<file path="config.mk">
export PLATFORM = ihp-sg13g2
export DESIGN_NAME = instr_fetch
export DESIGN_NICKNAME = d
export VERILOG_FILES = /design/src/rtl/instr_fetch.sv
export SDC_FILE = /design/constraint.sdc
export NUM_CORES = 1
export LEC_CHECK = 0
export ABC_AREA = 1
export BUFFER_PORTS_ARGS = -buffer_cell sg13g2_buf_2
export CORE_UTILIZATION = 54
export CTS_CLUSTER_SIZE = 5
export DETAILED_ROUTE_END_ITERATION = 10
export PLACE_DENSITY = 0.87
export RECOVER_POWER = 50
export SLEW_MARGIN = 20
export SYNTH_ARGS = -nofsm -noshare
export SYNTH_HDL_FRONTEND = slang
export SYNTH_SLANG_ARGS = --single-unit
</file>
<file path="constraint.sdc">
create_clock -name clk -period 1.4 [get_ports clk]
set_clock_uncertainty 0.2 [all_clocks]
set_input_delay 0.07 -clock clk [delete_from_list [all_inputs] [get_ports clk]]
set_output_delay 0.07 -clock clk [all_outputs]
set_load 0.02 [all_outputs]
</file>
<file path="src/rtl/instr_fetch.sv">
// rtl/instr_fetch.sv - fetch front end: PC, reset/illop/interrupt vectors, 2-entry fetch buffer
module instr_fetch #(
  parameter logic [31:0] RESET_ADDR = 32'd0,
  parameter logic [31:0] ILLOP_ADDR = 32'd504,
  parameter logic [31:0] XADR_ADDR  = 32'd508,
  parameter int          IMEM_BYTES = 512
) (
  input  logic        clk,
  input  logic        rst,
  output logic [31:0] pc,
  input  logic [31:0] id,
  output logic [31:0] ir,
  output logic [31:0] ir_pc,
  output logic [31:0] ir_link,
  output logic        ir_valid,
  input  logic        ir_ready,
  input  logic        redirect_valid,
  input  logic [31:0] redirect_addr,
  input  logic        illop,
  input  logic        irq,
  output logic [31:0] xp,
  output logic        xp_valid
);

  localparam logic [31:0] ADDR_MASK = 32'(IMEM_BYTES - 1) & ~32'd3;

  function automatic logic [31:0] fix_addr(input logic [31:0] a);
    return a & ADDR_MASK;
  endfunction

  localparam logic [31:0] RESET_PC = RESET_ADDR & ADDR_MASK;
  localparam logic [31:0] ILLOP_PC = ILLOP_ADDR & ADDR_MASK;
  localparam logic [31:0] XADR_PC  = XADR_ADDR & ADDR_MASK;

  typedef enum logic [1:0] {
    EV_NORMAL,
    EV_ILLOP,
    EV_IRQ,
    EV_REDIRECT
  } fetch_event_e;

  logic [31:0] pc_q, pc_d;
  logic [1:0]  count_q, count_d;
  logic [31:0] ent_ir_q [2];
  logic [31:0] ent_pc_q [2];
  logic [31:0] ent_ir_d [2];
  logic [31:0] ent_pc_d [2];
  logic [31:0] xp_q, xp_d;
  logic        xp_valid_q, xp_valid_d;
  logic        irq_block_q, irq_block_d;

  fetch_event_e ev;
  logic         pop;
  logic         push;
  logic         wr_slot;
  logic [31:0]  redirect_target;

  assign pc       = pc_q;
  assign ir       = ent_ir_q[0];
  assign ir_pc    = ent_pc_q[0];
  assign ir_link  = fix_addr(ent_pc_q[0] + 32'd4);
  assign ir_valid = (count_q != 2'd0);
  assign xp       = xp_q;
  assign xp_valid = xp_valid_q;

  assign pop             = ir_valid && ir_ready;
  assign push            = (count_q != 2'd2) || pop;
  assign redirect_target = fix_addr(redirect_addr);
  // After a pop the surviving entry moves to slot 0, so the new entry lands behind it.
  assign wr_slot         = ((count_q - {1'b0, pop}) != 2'd0);

  always_comb begin
    ev = EV_NORMAL;
    if (illop && ir_valid) begin
      ev = EV_ILLOP;
    end else if (irq && ir_valid && !irq_block_q) begin
      ev = EV_IRQ;
    end else if (redirect_valid) begin
      ev = EV_REDIRECT;
    end
  end

  always_comb begin
    pc_d        = pc_q;
    count_d     = count_q;
    ent_ir_d[0] = ent_ir_q[0];
    ent_ir_d[1] = ent_ir_q[1];
    ent_pc_d[0] = ent_pc_q[0];
    ent_pc_d[1] = ent_pc_q[1];
    xp_d        = xp_q;
    xp_valid_d  = 1'b0;
    irq_block_d = irq_block_q;

    case (ev)
      EV_ILLOP: begin
        pc_d        = ILLOP_PC;
        count_d     = 2'd0;
        xp_d        = ir_link;
        xp_valid_d  = 1'b1;
        irq_block_d = 1'b1;
      end
      EV_IRQ: begin
        pc_d        = XADR_PC;
        count_d     = 2'd0;
        xp_d        = ir_pc;
        xp_valid_d  = 1'b1;
        irq_block_d = 1'b1;
      end
      EV_REDIRECT: begin
        pc_d    = redirect_target;
        count_d = 2'd0;
        // A jump back below the vector area is the handler's return.
        if (redirect_target < ILLOP_PC) begin
          irq_block_d = 1'b0;
        end
      end
      default: begin
        if (pop) begin
          ent_ir_d[0] = ent_ir_q[1];
          ent_pc_d[0] = ent_pc_q[1];
        end
        if (push) begin
          ent_ir_d[wr_slot] = id;
          ent_pc_d[wr_slot] = pc_q;
          pc_d              = fix_addr(pc_q + 32'd4);
        end
        count_d = count_q + {1'b0, push} - {1'b0, pop};
      end
    endcase
  end

  always_ff @(posedge clk) begin
    if (rst) begin
      pc_q        <= RESET_PC;
      count_q     <= 2'd0;
      ent_ir_q[0] <= 32'd0;
      ent_ir_q[1] <= 32'd0;
      ent_pc_q[0] <= 32'd0;
      ent_pc_q[1] <= 32'd0;
      xp_q        <= 32'd0;
      xp_valid_q  <= 1'b0;
      irq_block_q <= 1'b0;
    end else begin
      pc_q        <= pc_d;
      count_q     <= count_d;
      ent_ir_q[0] <= ent_ir_d[0];
      ent_ir_q[1] <= ent_ir_d[1];
      ent_pc_q[0] <= ent_pc_d[0];
      ent_pc_q[1] <= ent_pc_d[1];
      xp_q        <= xp_d;
      xp_valid_q  <= xp_valid_d;
      irq_block_q <= irq_block_d;
    end
  end

endmodule

</file>
Word level (Yosys, flattened, before mapping)
Memory sizes are Yosys's and may differ from the RTL's.
Cells that the tools add are included.
{"block": "totals", "regBits": 68, "ram_bits": 128, "word_cells": 69, "n_memories": 2}
{"block": "classes", "addsub": 5, "magnitude_cmp": 3, "eq_ne": 5, "n_mux": 28, "bitwise": 5, "reduce_logical": 16}
{"name": "ent_ir_q", "words": 2, "word_bits": 32, "rd": 2, "rd_ports_with_merged_regs": 0, "write_ports": 2, "line_no": "44", "text": "logic [31:0] ent_ir_q [2];"}
{"name": "ent_pc_q", "words": 2, "word_bits": 32, "rd": 2, "rd_ports_with_merged_regs": 0, "write_ports": 2, "line_no": "45", "text": "logic [31:0] ent_pc_q [2];"}
{"operator": "32-bit 2-to-1 mux", "count": 10}
{"operator": "64-bit 2-to-1 mux", "count": 4}
{"operator": "64-bit bitwise mux", "count": 2}
{"operator": "32-bit case mux with 3 select lines", "count": 1}
{"operator": "32-bit case mux with 2 select lines", "count": 1}
{"operator": "32-bit demux with 1-bit select", "count": 1}
{"operator": "9-bit by 3-bit adder with 9-bit output, second input constant", "count": 2}
{"operator": "9-bit < comparator, second input constant", "count": 1}
{"operator": "2-bit nonzero test", "count": 4}
{"operator": "2-bit 2-to-1 mux", "count": 3}
{"operator": "1-bit logical AND", "count": 5}
{"operator": "1-bit 2-to-1 mux", "count": 5}
{"operator": "2-bit equality test, second input constant", "count": 2}
{"operator": "2-bit inequality test, second input constant", "count": 2}
{"operator": "1-bit OR", "count": 4}
{"operator": "4-bit nonzero test", "count": 1}
{"operator": "4-bit OR reduction", "count": 1}
{"operator": "2-bit by 1-bit subtractor with 2-bit output", "count": 2}
{"operator": "3-bit OR reduction", "count": 1}
{"operator": "2-bit by 1-bit adder with 2-bit output", "count": 1}
{"operator": "2-bit by 1-bit equality test with 1-bit output, second input constant", "count": 1}
{"operator": "2-bit greater-or-equal comparator, second input constant", "count": 1}
{"operator": "2-bit by 1-bit < comparator with 1-bit output, second input constant", "count": 1}
{"operator": "1-bit NOT with 2-bit output", "count": 1}
{"operator": "other kinds (5)", "count": 5}

Depth between registers and ports, before layout
Gate-level depths: netlist of run 1.
{"block": "logic_depth", "word_depth": 13, "depth_mapped": 11, "mapped_depth_nobuf": 9}

Worst setup path after synthesis of run 1
OpenSTA, ideal clock, no wires.
{"block": "synth_timing", "kind": "reg-to-reg", "startpoint": "reg count_q[1]", "endpoint": "mem ent_pc_q[1][5], in the netlist ent_pc_q[0][37]", "t_arrival_ps": 967, "required_time_ps": 1077, "setup_slack_ps": 109, "path_stages_with_launch": 11, "path_buffers": 4, "synth_period_minus_slack_ps": 1291, "cell_sequence": "dfrbpq_1 > nor2_2 > inv_4 > nand2_2 > buf_8 > nand2_2 > a21oi_2 > buf_8 > buf_16 > buf_16 > a21oi_2"}
{"element": "from (decl)", "line_no": "43", "text": "logic [1:0] count_q, count_d;"}
{"element": "from (signal assigned)", "line_no": "145", "text": "count_q <= count_d;"}
{"element": "to (decl)", "line_no": "45"}

==> results of run 1 <==
-- synth_stat cells, drive strengths merged --
library cell / count
nand2b: 7
a22oi: 64
tielo: 1
and3: 25
a221oi: 1
nor2: 91
a21oi: 93
xor2: 1
tiehi: 1
nand3: 9
inv: 68
buf: 174
nand4: 2
nor3: 30
a21o: 1
nand2: 31
dfrbpq: 171
xnor2: 3
o21ai: 95
nor4: 3
-- power by group through the flow --
stage	Sequential [uW]	Clock (uW)	Combinational [uW]
2_1_floorplan	7010	0	705
3_3_place_gp	7020	0	931
3_5_place_dp	7020	0	953
4_1_cts	6970	5070	1060
5_1_grt	6980	5310	1260
6_report	6970	5040	1160
-- worst paths after layout --
kind / end / start / slack (ps)
min reg2reg: ent_pc_q[0][58] / ent_pc_q[0][58] / 80
max: ir_link[7] / ent_pc_q[0][2] / -110
min: ent_ir_q[0][61] / id[29] / 50
max reg2reg: ent_pc_q[0][4] / count_q[0] / 10
-- worst reg2reg max path: cells and delay by family, from the launching register on --
family          cells  stage delay, ps
buf+inv             5             420
simple gates        3             210
compound gates      3             260
flops               1             190
-- timing repair --
action | in CTS | in global routing
hold endpoints to repair | 120 | 4
pin swaps | 3 | 10
setup endpoints to repair | 37 | 112
gates resized for setup | 16 | 56
gates cloned | 0 | 0
setup buffers | 6 | 26
hold buffers | 44 | 4
-- placed cells by master, fill, tap and decap left out, drive strengths merged, types with 9 or more instances in the layout --
cell type	count
inv	79
dlygate4sd3	48
and3	25
nor3	30
a22oi	64
a21oi	93
nand3	9
nor2	91
buf	354
tielo	50
dfrbpq	171
nand2	31
o21ai	95
tiehi	171
-- per-layer routing --
metal	routed length, um	track usage (%)	vias to the layer above
Metal3	13700	15.6	239
Metal5	4	0	-
Metal2	19200	28.8	3251
Metal4	1400	0.176	2
Metal1	-	-	3663
-- sequential cells by signal (all words and copies together), names as in the netlist --
signal and cells:
ent_pc_q 64, irq_block_q 1, count_q 2, pc 7, ent_ir_q 64, xp_valid 1
xp 32
-- metrics by stage --
step	cells	setup WS (ps)	cell area (um2)	setup TNS (ps)
floorplan	1090	109	16600	0
global placement	1190	56.1	17300	0
detailed placement	1191	-61.5	17300	-219
CTS	1301	-89.4	19700	-217
global route	1329	-256	20200	-1880
finish	1329	-111	20200	-261
-- cells by family (layout without fill, tap and decap cells) --
logic type	count (synthesis)	after routing	share of synthesized area, %
other cells	2	221	0.0969
xor+xnor	4	4	0.388
buf+inv	242	481	14.6
simple gates	198	198	11.3
compound gates	254	254	17.7
flops	171	171	55.9
-- cell type report --
class	count	share of cell area [%]
Inverter	68	2.01
Timing Repair Buffer	353	19.0
Sequential cell	171	41.4
Tie cell	221	7.93
Multi-Input combinational cell	456	22.0
Clock buffer	49	7.43
Clock inverter	11	0.296
==> metrics.txt, run 1 <==
# TYPE chip_impl_metric gauge
chip_impl_metric{name="gp_congestion",unit=""} 0.540
chip_impl_metric{name="num_antenna_cells",unit=""} 0
chip_impl_metric{name="avgSynthCellArea",unit="um2"} 17.2
chip_impl_metric{name="pins_over_their_fanout_limit",unit=""} 1
chip_impl_metric{name="io_buf_count",unit=""} 156
chip_impl_metric{name="via_per_inst",unit=""} 5.38
chip_impl_info{name="cp_top_family",value="buffers and inverters"} 1
chip_impl_metric{name="grt_antenna_before_repair",unit=""} 0
chip_impl_metric{name="syn_area",unit="um2"} 15000
chip_impl_metric{name="postRouteAntennaNets",unit=""} 0
chip_impl_info{name="min-delay-path-class",value="in -> reg"} 1
chip_impl_metric{name="slew_headroom",unit="%"} 92.1
chip_impl_info{name="clock-root-buffer",value="sg13g2_buf_8"} 1
chip_impl_info{name="post-synth-top-area-cell",value="sg13g2_dfrbpq_1"} 1
chip_impl_metric{name="seq_power_share",unit="%"} 53.0
chip_impl_metric{name="cp_max_fo",unit=""} 4
chip_impl_info{name="start_kind",value="register"} 1
chip_impl_metric{name="fillers",unit=""} 1117
chip_impl_metric{name="initialDrtViolationCount",unit=""} 471
chip_impl_metric{name="dp_hpwl",unit="mm"} 23.5
chip_impl_metric{name="critical_path_buf_inv_count",unit=""} 4
chip_impl_metric{name="timing.max_cap.violations",unit=""} 0
chip_impl_metric{name="die_span_y",unit="um"} 202
chip_impl_metric{name="worst_ep_arrival_time",unit="ps"} 1240
chip_impl_metric{name="tap_cells",unit=""} 0
chip_impl_metric{name="cellLeakagePower",unit="uW"} 0.590
chip_impl_metric{name="timing.critical_path.slowest_cell_delay",unit="ps"} 180
chip_impl_metric{name="period_share",unit="%"} 108
chip_impl_metric{name="layout.area.seq",unit="um2"} 8380
chip_impl_metric{name="drv_slew",unit=""} 0
chip_impl_metric{name="layout_setup_ws",unit="ps"} -111
chip_impl_metric{name="cts_max_path_buffers",unit=""} 3
chip_impl_info{name="clock_tree_from_tritoncts",value="built"} 1
chip_impl_metric{name="routed-via-count",unit=""} 7155
chip_impl_metric{name="total_number_of_yosys_warnings",unit=""} 1
chip_impl_metric{name="ir_drop",unit="mV"} 27.0
chip_impl_metric{name="floorplan.die.width",unit="um"} 202
chip_impl_metric{name="required",unit="ps"} 1130
chip_impl_metric{name="drc",unit=""} 0
chip_impl_metric{name="postRouteWirelength",unit="mm"} 34.3
chip_impl_metric{name="synth_cell_type_count",unit=""} 30
chip_impl_metric{name="syn_to_final_growth",unit="%"} 35.0
chip_impl_metric{name="hold_depth",unit=""} 4
chip_impl_metric{name="worst_r2r_path_depth",unit=""} 11
chip_impl_info{name="timing.critical_path.cells",value="nand3_1 -> buf_4 -> nor2_2 -> nand3_1 -> buf_1 -> nand2_2 -> inv_2 -> buf_8"} 1
chip_impl_metric{name="grt_max_degree",unit=""} 17
chip_impl_metric{name="cp.depth",unit=""} 8
chip_impl_metric{name="power-per-cell-area",unit="nW/um2"} 650
chip_impl_metric{name="clk_pin_slew_worst_paths",unit="ps"} 30
chip_impl_metric{name="pin_count",unit=""} 232
chip_impl_metric{name="share_of_total_power_in_combinational_logic",unit="%"} 8.8
chip_impl_metric{name="clk_latency",unit="ps"} 380
chip_impl_metric{name="row_count",unit=""} 43
chip_impl_metric{name="fin_util",unit="%"} 75.0
chip_impl_metric{name="worstMarginPinSlew",unit="ps"} 197
chip_impl_metric{name="synth_seq_cells",unit=""} 171
chip_impl_metric{name="total_power",unit="uW"} 13200
chip_impl_metric{name="wire_length_of_the_first_global_routing_pass",unit="mm"} 50.3
chip_impl_info{name="violations",value="fanout limit, setup timing"} 1
chip_impl_metric{name="cell_internal_power",unit="uW"} 10700
chip_impl_metric{name="net_count_reported_at_finish",unit=""} 1390
chip_impl_info{name="critPathSlowestCell",value="sg13g2_dfrbpq_1"} 1
chip_impl_info{name="cpMostUsedCell",value="sg13g2_nand3_1"} 1
chip_impl_metric{name="clock.fmax",unit="GHz"} 0.662
chip_impl_metric{name="clock_power_share",unit="%"} 38.3
chip_impl_metric{name="yosysTopAreaCellShare",unit="%"} 55.9
chip_impl_metric{name="core",unit="um2"} 27000
chip_impl_metric{name="switching_share",unit="%"} 18.4
chip_impl_metric{name="groute.usage.overall",unit="%"} 10.8
chip_impl_metric{name="dieArea",unit="um2"} 40600
chip_impl_metric{name="drt-pass1-iter-count",unit=""} 4
chip_impl_metric{name="h-tree-depth",unit=""} 5
chip_impl_info{name="worst_setup_path_end_kind",value="output port"} 1
chip_impl_metric{name="worst_hold_slack",unit="ps"} 51.2
chip_impl_metric{name="synth_seq_area_share",unit="%"} 55.9
chip_impl_metric{name="finalSetupViolations",unit=""} 4
chip_impl_info{name="setup_repair_after_global_routing_missed_its_margin",value="yes"} 1
chip_impl_metric{name="overflow",unit=""} 0
chip_impl_metric{name="power.switching",unit="uW"} 2430
chip_impl_metric{name="finalCriticalPeriod",unit="ps"} 1510
chip_impl_info{name="run_status",value="complete, but fails checks"} 1
chip_impl_metric{name="timing_hold_violations_final",unit=""} 0
chip_impl_metric{name="numClockSinks",unit=""} 171
chip_impl_metric{name="initial_core_util",unit="%"} 55.5
chip_impl_metric{name="post_synth_inst_count",unit=""} 871
chip_impl_metric{name="multi_input_comb_area",unit="um2"} 4450
chip_impl_metric{name="wl_per_cell",unit="um"} 25.8
chip_impl_metric{name="numCtsBuffers",unit=""} 49
chip_impl_info{name="timing.setup.critical_path_class",value="reg -> out"} 1
chip_impl_info{name="synthTopCellsByArea",value="sg13g2_dfrbpq_1 (56%), sg13g2_buf_1 (6.5%), sg13g2_o21ai_1 (5.8%)"} 1
chip_impl_metric{name="via_count_of_the_first_global_routing_pass",unit=""} 7248
chip_impl_metric{name="share_of_layout_cells_above_drive_strength_1",unit="%"} 17.8
Note: power is estimated with default switching activity, not from simulation.
==> run 2: changes to the inputs <==
Settings changed: CORE_MARGIN set to 20.
==> run 2 against run 1 <==
  * The run still ends with fanout limit, setup timing unresolved
  * Clock-buffer cell count stayed put
  * Critical path depth is 2 higher
  * Via count is 0.27% lower
  * Final cell count is 1.4% lower
  * Setup slack better by 79 ps
  * Core utilization is 1.4 points lower
==> metrics.txt, run 2 (same netlist as run 1, synthesis figures left out) <==
# TYPE chip_impl_metric gauge
chip_impl_metric{name="numClockSinks",unit=""} 171
chip_impl_metric{name="finalCriticalPeriod",unit="ps"} 1430
chip_impl_metric{name="clock.fmax",unit="GHz"} 0.698
chip_impl_metric{name="initial_core_util",unit="%"} 55.5
chip_impl_metric{name="wl_per_cell",unit="um"} 25.7
chip_impl_metric{name="num_antenna_cells",unit=""} 0
chip_impl_metric{name="pin_count",unit=""} 232
chip_impl_info{name="timing.critical_path.cells",value="nor2_1 -> inv_1 -> nand2_1 -> nand2_2 -> a21oi_2 -> buf_8 -> buf_16 -> buf_16 -> o21ai_1 -> a21oi_2"} 1
chip_impl_info{name="setup_repair_after_global_routing_missed_its_margin",value="yes"} 1
chip_impl_info{name="min-delay-path-class",value="in -> reg"} 1
chip_impl_metric{name="clk_pin_slew_worst_paths",unit="ps"} 30
chip_impl_metric{name="ir_drop",unit="mV"} 25.1
chip_impl_metric{name="overflow",unit=""} 0
chip_impl_metric{name="groute.usage.overall",unit="%"} 10.3
chip_impl_metric{name="worst_r2r_path_depth",unit=""} 10
chip_impl_metric{name="clock_power_share",unit="%"} 38.4
chip_impl_metric{name="grt_max_degree",unit=""} 17
chip_impl_metric{name="cellLeakagePower",unit="uW"} 0.611
chip_impl_metric{name="syn_to_final_growth",unit="%"} 32.6
chip_impl_metric{name="share_of_layout_cells_above_drive_strength_1",unit="%"} 15.8
chip_impl_metric{name="h-tree-depth",unit=""} 5
chip_impl_metric{name="postRouteAntennaNets",unit=""} 0
chip_impl_metric{name="drc",unit=""} 0
chip_impl_metric{name="hold_depth",unit=""} 4
chip_impl_metric{name="setup_total_negative_slack",unit="ps"} -191
chip_impl_metric{name="dp_hpwl",unit="mm"} 24.1
chip_impl_metric{name="drt-pass1-iter-count",unit=""} 5
chip_impl_info{name="violations",value="fanout limit, setup timing"} 1
chip_impl_metric{name="power.switching",unit="uW"} 2390
chip_impl_metric{name="worst_ep_arrival_time",unit="ps"} 1480
chip_impl_metric{name="clk_latency",unit="ps"} 370
chip_impl_metric{name="pins_over_their_fanout_limit",unit=""} 1
chip_impl_metric{name="die_span_y",unit="um"} 207
chip_impl_metric{name="initialDrtViolationCount",unit=""} 503
chip_impl_metric{name="tap_cells",unit=""} 0
chip_impl_metric{name="core",unit="um2"} 27000
chip_impl_metric{name="worstMarginPinSlew",unit="ps"} 223
chip_impl_info{name="timing.setup.critical_path_class",value="reg -> reg"} 1
chip_impl_metric{name="power-per-cell-area",unit="nW/um2"} 659
chip_impl_info{name="clock_tree_from_tritoncts",value="built"} 1
chip_impl_metric{name="floorplan.die.width",unit="um"} 207
chip_impl_metric{name="timing.critical_path.slowest_cell_delay",unit="ps"} 190
chip_impl_info{name="start_kind",value="register"} 1
chip_impl_metric{name="numCtsBuffers",unit=""} 49
chip_impl_metric{name="seq_power_share",unit="%"} 53.2
chip_impl_info{name="critPathSlowestCell",value="sg13g2_dfrbpq_1"} 1
chip_impl_metric{name="routed-via-count",unit=""} 7136
chip_impl_metric{name="timing_hold_violations_final",unit=""} 0
chip_impl_metric{name="postRouteWirelength",unit="mm"} 33.7
chip_impl_metric{name="switching_share",unit="%"} 18.3
chip_impl_metric{name="wire_length_of_the_first_global_routing_pass",unit="mm"} 50.1
chip_impl_info{name="clock-root-buffer",value="sg13g2_buf_8"} 1
chip_impl_metric{name="dieArea",unit="um2"} 42700
chip_impl_metric{name="grt_antenna_before_repair",unit=""} 0
chip_impl_metric{name="cell_internal_power",unit="uW"} 10700
chip_impl_metric{name="via_count_of_the_first_global_routing_pass",unit=""} 7162
chip_impl_metric{name="multi_input_comb_area",unit="um2"} 4430
chip_impl_metric{name="slew_headroom",unit="%"} 91.1
chip_impl_metric{name="drv_slew",unit=""} 0
chip_impl_info{name="run_status",value="complete, but fails checks"} 1
chip_impl_metric{name="finalSetupViolations",unit=""} 18
chip_impl_info{name="mostFrequentLayoutCells",value="sg13g2_buf_1 (192), sg13g2_dfrbpq_1 (171), sg13g2_tiehi (171)"} 1
chip_impl_info{name="worst_setup_path_end_kind",value="register"} 1
chip_impl_metric{name="row_count",unit=""} 43
chip_impl_metric{name="io_buf_count",unit=""} 156
chip_impl_metric{name="cp_max_fo",unit=""} 7
chip_impl_info{name="min_delay_worst_endpoint",value="ent_ir_q[0][46]"} 1
chip_impl_metric{name="share_of_total_power_in_combinational_logic",unit="%"} 8.4
chip_impl_metric{name="gp_congestion",unit=""} 0.572
chip_impl_info{name="r2r_end",value="ent_ir_q[0][49]"} 1
chip_impl_metric{name="net_count_reported_at_finish",unit=""} 1371
chip_impl_metric{name="layout.area.seq",unit="um2"} 8380
chip_impl_metric{name="layout_setup_ws",unit="ps"} -31.7
chip_impl_metric{name="timing.reg2reg.setup_slack",unit="ps"} -30
chip_impl_metric{name="cts_max_path_buffers",unit=""} 3
chip_impl_info{name="mostFrequentLayoutCell",value="sg13g2_buf_1"} 1
chip_impl_metric{name="via_per_inst",unit=""} 5.45
chip_impl_metric{name="timing.max_cap.violations",unit=""} 0
chip_impl_metric{name="period_share",unit="%"} 102
chip_impl_metric{name="total_power",unit="uW"} 13100
chip_impl_info{name="regToRegStartpoint",value="count_q[0]"} 1
chip_impl_metric{name="fillers",unit=""} 1126
chip_impl_metric{name="required",unit="ps"} 1440
chip_impl_info{name="worst_hold_path_startpoint",value="id[14]"} 1
## run 2: cell count changes in the layout (fill, tap and decap cells not counted), sizes merged
| cell | before | now |
|---|---|---|
| dlygate4sd3 | 48 | 45 |
| buf | 354 | 338 |
## run 2: power by group through the flow
stage          Clock [uW]  Sequential, uW  Combinational, uW
5_1_grt              5300            6970               1200
3_5_place_dp            0            7020                951
2_1_floorplan           0            7010                705
4_1_cts              5060            6960               1050
6_report             5020            6960               1100
3_3_place_gp            0            7010                924
## run 2: how the worst max path moves through the flow
stage,from,end,slack (ps)
finish,count_q[0],ent_ir_q[0][49],-30
global route,ent_pc_q[0][4],ir_link[7],-140
CTS,ent_pc_q[0][4],ir_link[8],-20
detailed placement,count_q[0],ent_pc_q[0][38],10
global placement,irq_block_q,pc[6],60
floorplan,count_q[1],ent_pc_q[0][37],110
## run 2: stage by stage
step | setup slack, ps | area, um2 | cells | utilization (%) | hold WS (ps)
6_report | -31.7 | 19900 | 1310 | 73.6 | 52.2
5_1_grt | -137 | 19900 | 1310 | 73.6 | 30.9
4_1_cts | -23.1 | 19700 | 1296 | 72.9 | 31.8
3_5_place_dp | 13.0 | 17300 | 1187 | 64.1 | 51.6
3_3_place_gp | 56.0 | 17300 | 1186 | 64.1 | 47.0
2_1_floorplan | 109 | 16600 | 1090 | - | -24.2
## run 2: final cells by class
cell class / count / area share [%]
Sequential cell: 171 / 42.2
Inverter: 68 / 2.01
Clock inverter: 11 / 0.301
Timing Repair Buffer: 334 / 17.5
Tie cell: 221 / 8.08
Multi-Input combinational cell: 456 / 22.3
Clock buffer: 49 / 7.57
## run 2: repair_timing
action                                  CTS  global route
hold endpoints to repair                125             0
hold buffers                             45             0
pin swaps                                 3             7
endpoints found under the setup margin   16            98
resized for setup                         8            42
setup buffers                             4            17
## run 2: worst max-delay path: cells and delay by family, from the launching register on
kind / cells / cell delay (ps)
simple gates: 3 / 270
flops: 1 / 190
compound gates: 3 / 270
buf+inv: 4 / 390
## run 2: routing by layer
| metal | share of wire, % | wire (um) | GRT usage, % | up-vias |
|---|---|---|---|---|
| Metal3 | 41 | 13800 | 14.9 | 265 |
| Metal2 | 54 | 18200 | 27.5 | 3247 |
| Metal1 | - | - | - | 3622 |
| Metal5 | 0.071 | 24 | 0 | - |
| Metal4 | 4.7 | 1590 | 0.179 | 2 |
==> run 3: changes to the inputs <==
Settings changed: CELL_PAD_IN_SITES_DETAIL_PLACEMENT set to 1, CELL_PAD_IN_SITES_GLOBAL_PLACEMENT set to 1, CORE_UTILIZATION 54 to 42, PLACE_DENSITY 0.87 to 0.86, SKIP_CTS_REPAIR_TIMING set to 1.
==> run 3 against run 2 <==
  * The run still ends with fanout limit, setup timing unresolved
  * Hold slack improved by 1.7 ps
  * Sequential power barely moved
  * Global-route usage fell by 1.8 points
  * Routed wire length rose by 5.7%
  * Via count fell by 2.8%
  * Clock-buffer cell count did not move
  * Die area rose by 23%
  * Fmax fell by 3.4%
  * Combinational power barely moved
  * Largest power group unchanged
==> metrics.txt, run 3 (same netlist as run 1, synthesis figures left out) <==
# TYPE chip_impl_metric gauge
chip_impl_info{name="run_status",value="complete, but fails checks"} 1
chip_impl_info{name="violations",value="fanout limit, setup timing"} 1
chip_impl_metric{name="floorplan.die.width",unit="um"} 229
chip_impl_metric{name="fin_util",unit="%"} 56.5
chip_impl_metric{name="pin_count",unit=""} 232
chip_impl_metric{name="syn_to_final_growth",unit="%"} 31.8
chip_impl_metric{name="postRouteWirelength",unit="mm"} 35.6
chip_impl_metric{name="worstMarginPinSlew",unit="ps"} 223
chip_impl_info{name="clock-root-buffer",value="sg13g2_buf_8"} 1
chip_impl_metric{name="clock.fmax",unit="GHz"} 0.674
chip_impl_metric{name="grt_antenna_before_repair",unit=""} 0
chip_impl_metric{name="postRouteAntennaNets",unit=""} 0
chip_impl_info{name="mostFrequentLayoutCells",value="sg13g2_buf_1 (193), sg13g2_tiehi (171), sg13g2_dfrbpq_1 (169)"} 1
chip_impl_metric{name="layout_setup_ws",unit="ps"} -82.8
chip_impl_metric{name="via_count_of_the_first_global_routing_pass",unit=""} 7222
chip_impl_metric{name="numCtsBuffers",unit=""} 49
chip_impl_metric{name="grt_max_degree",unit=""} 17
chip_impl_metric{name="h-tree-depth",unit=""} 5
chip_impl_metric{name="drt-pass1-iter-count",unit=""} 4
chip_impl_metric{name="drt-metal2-wl",unit="mm"} 20.3
chip_impl_metric{name="metal3_length",unit="mm"} 14.6
chip_impl_metric{name="num_antenna_cells",unit=""} 0
chip_impl_metric{name="worst_r2r_path_depth",unit=""} 10
chip_impl_info{name="worst_hold_path_startpoint",value="id[6]"} 1
chip_impl_metric{name="share_of_layout_cells_above_drive_strength_1",unit="%"} 15.9
chip_impl_metric{name="dieArea",unit="um2"} 52400
chip_impl_info{name="setup_repair_after_global_routing_missed_its_margin",value="yes"} 1
chip_impl_info{name="regToRegStartpoint",value="count_q[0]"} 1
chip_impl_metric{name="cts_max_path_buffers",unit=""} 3
chip_impl_metric{name="drc",unit=""} 0
chip_impl_metric{name="clk_latency",unit="ps"} 380
chip_impl_info{name="min-delay-path-class",value="in -> reg"} 1
chip_impl_metric{name="ir_drop",unit="mV"} 16.2
chip_impl_metric{name="core",unit="um2"} 34900
chip_impl_info{name="min_delay_worst_endpoint",value="ent_ir_q[0][38]"} 1
chip_impl_metric{name="tap_cells",unit=""} 0
chip_impl_info{name="mostFrequentLayoutCell",value="sg13g2_buf_1"} 1
chip_impl_metric{name="net_count_reported_at_finish",unit=""} 1376
chip_impl_metric{name="io_buf_count",unit=""} 156
chip_impl_metric{name="cp_max_fo",unit=""} 3
chip_impl_metric{name="timing.max_cap.violations",unit=""} 0
chip_impl_info{name="start_kind",value="register"} 1
chip_impl_metric{name="groute.usage.overall",unit="%"} 8.46
chip_impl_metric{name="overflow",unit=""} 0
chip_impl_metric{name="wl_per_cell",unit="um"} 27.1
chip_impl_metric{name="die_span_y",unit="um"} 229
chip_impl_metric{name="initial_core_util",unit="%"} 42.9
chip_impl_metric{name="clk_pin_slew_worst_paths",unit="ps"} 30
chip_impl_metric{name="row_count",unit=""} 49
chip_impl_info{name="worst_setup_path_end_kind",value="output port"} 1
chip_impl_metric{name="required",unit="ps"} 1130
chip_impl_metric{name="worst_hold_slack",unit="ps"} 53.9
chip_impl_metric{name="finalCriticalPeriod",unit="ps"} 1480
chip_impl_metric{name="routed-via-count",unit=""} 6939
chip_impl_info{name="r2r_end",value="ent_pc_q[0][5]"} 1
chip_impl_metric{name="gp_congestion",unit=""} 0.514
chip_impl_metric{name="timing_hold_violations_final",unit=""} 0
chip_impl_metric{name="initialDrtViolationCount",unit=""} 269
chip_impl_metric{name="dp_hpwl",unit="mm"} 26.2
chip_impl_metric{name="metal4_wirelength",unit="um"} 635
chip_impl_metric{name="numClockSinks",unit=""} 171
chip_impl_metric{name="slew_headroom",unit="%"} 91.1
chip_impl_info{name="timing.setup.critical_path_class",value="reg -> out"} 1
chip_impl_metric{name="cellLeakagePower",unit="uW"} 0.947
chip_impl_info{name="clock_tree_from_tritoncts",value="built"} 1
chip_impl_metric{name="hold_depth",unit=""} 4
chip_impl_metric{name="power-per-cell-area",unit="nW/um2"} 664
chip_impl_metric{name="pins_over_their_fanout_limit",unit=""} 1
chip_impl_metric{name="via_per_inst",unit=""} 5.28
chip_impl_metric{name="period_share",unit="%"} 106
chip_impl_metric{name="timing.reg2reg.setup_slack",unit="ps"} -80
chip_impl_metric{name="wire_length_of_the_first_global_routing_pass",unit="mm"} 51.2
chip_impl_metric{name="worst_ep_arrival_time",unit="ps"} 1210
chip_impl_metric{name="finalSetupViolations",unit=""} 66
chip_impl_metric{name="drv_slew",unit=""} 0
-- run 3: cell types whose count changed in the layout (fill, tap and decap cells not counted), sizes merged --
cell,previous run,this run
buf,338,343
-- run 3: per-layer routing --
layer / vias up / global-route usage [%] / part of all wire (%)
Metal1: 3629 / - / -
Metal2: 3210 / 21.6 / 57
Metal3: 100 / 13.1 / 41
Metal4: 0 / 0.0843 / 1.8
Metal5: - / 0 / 0
-- run 3: critical path: stages (launching register included) --
cell	delay [ps]
sg13g2_dfrbpq_2	190
sg13g2_nand3_1	150
sg13g2_nor2_2	110
sg13g2_buf_2	100
sg13g2_nand4_1	110
sg13g2_nand2_1	70
sg13g2_buf_2	110
-- run 3: worst max-delay path by stage --
| stage | cells past startpoint | startpoint | to | slack (ps) |
|---|---|---|---|---|
| 2_1_floorplan | 10 | count_q[1] | ent_pc_q[0][37] | 110 |
| 5_1_grt | 6 | ent_pc_q[0][4] | ir_link[8] | -160 |
| 6_report | 6 | ent_pc_q[0][2] | ir_link[8] | -80 |
| 4_1_cts | 6 | ent_pc_q[0][3] | ir_link[7] | -180 |
| 3_3_place_gp | 9 | irq_block_q | ent_pc_q[0][31] | 50 |
| 3_5_place_dp | 9 | irq_block_q | ent_pc_q[0][23] | -20 |
-- run 3: layout make-up --
| cell class | instances | area (um2) |
|---|---|---|
| multi-input cells | 456 | 4420 |
| fillers | 2352 | 15200 |
| flip-flops and latches | 171 | 8380 |
| repair buffers | 339 | 3390 |
| clock buffers | 49 | 1500 |
| tie cells | 221 | 1600 |
| inverters | 68 | 392 |
| clock inverters | 11 | 59.9 |
-- run 3: where the power goes --
part | internal, uW | switching (uW)
sequential | 6880 | 85.9
clock | 3410 | 1630
combinational | 398 | 704
total | 10700 | 2420
-- run 3: through the flow --
stage | total power, uW | instances | setup TNS (ps) | instance area (um2) | setup WS [ps]
final | 13100 | 1315 | -1770 | 19800 | -82.8
after global placement | 7970 | 1191 | 0 | 17300 | 51.3
after CTS | 13100 | 1251 | -1320 | 18900 | -180
after floorplan | 7710 | 1090 | 0 | 16600 | 109
after global routing | 13500 | 1315 | -11570 | 19800 | -164
after detailed placement | 8000 | 1191 | -35.5 | 17300 | -21.8
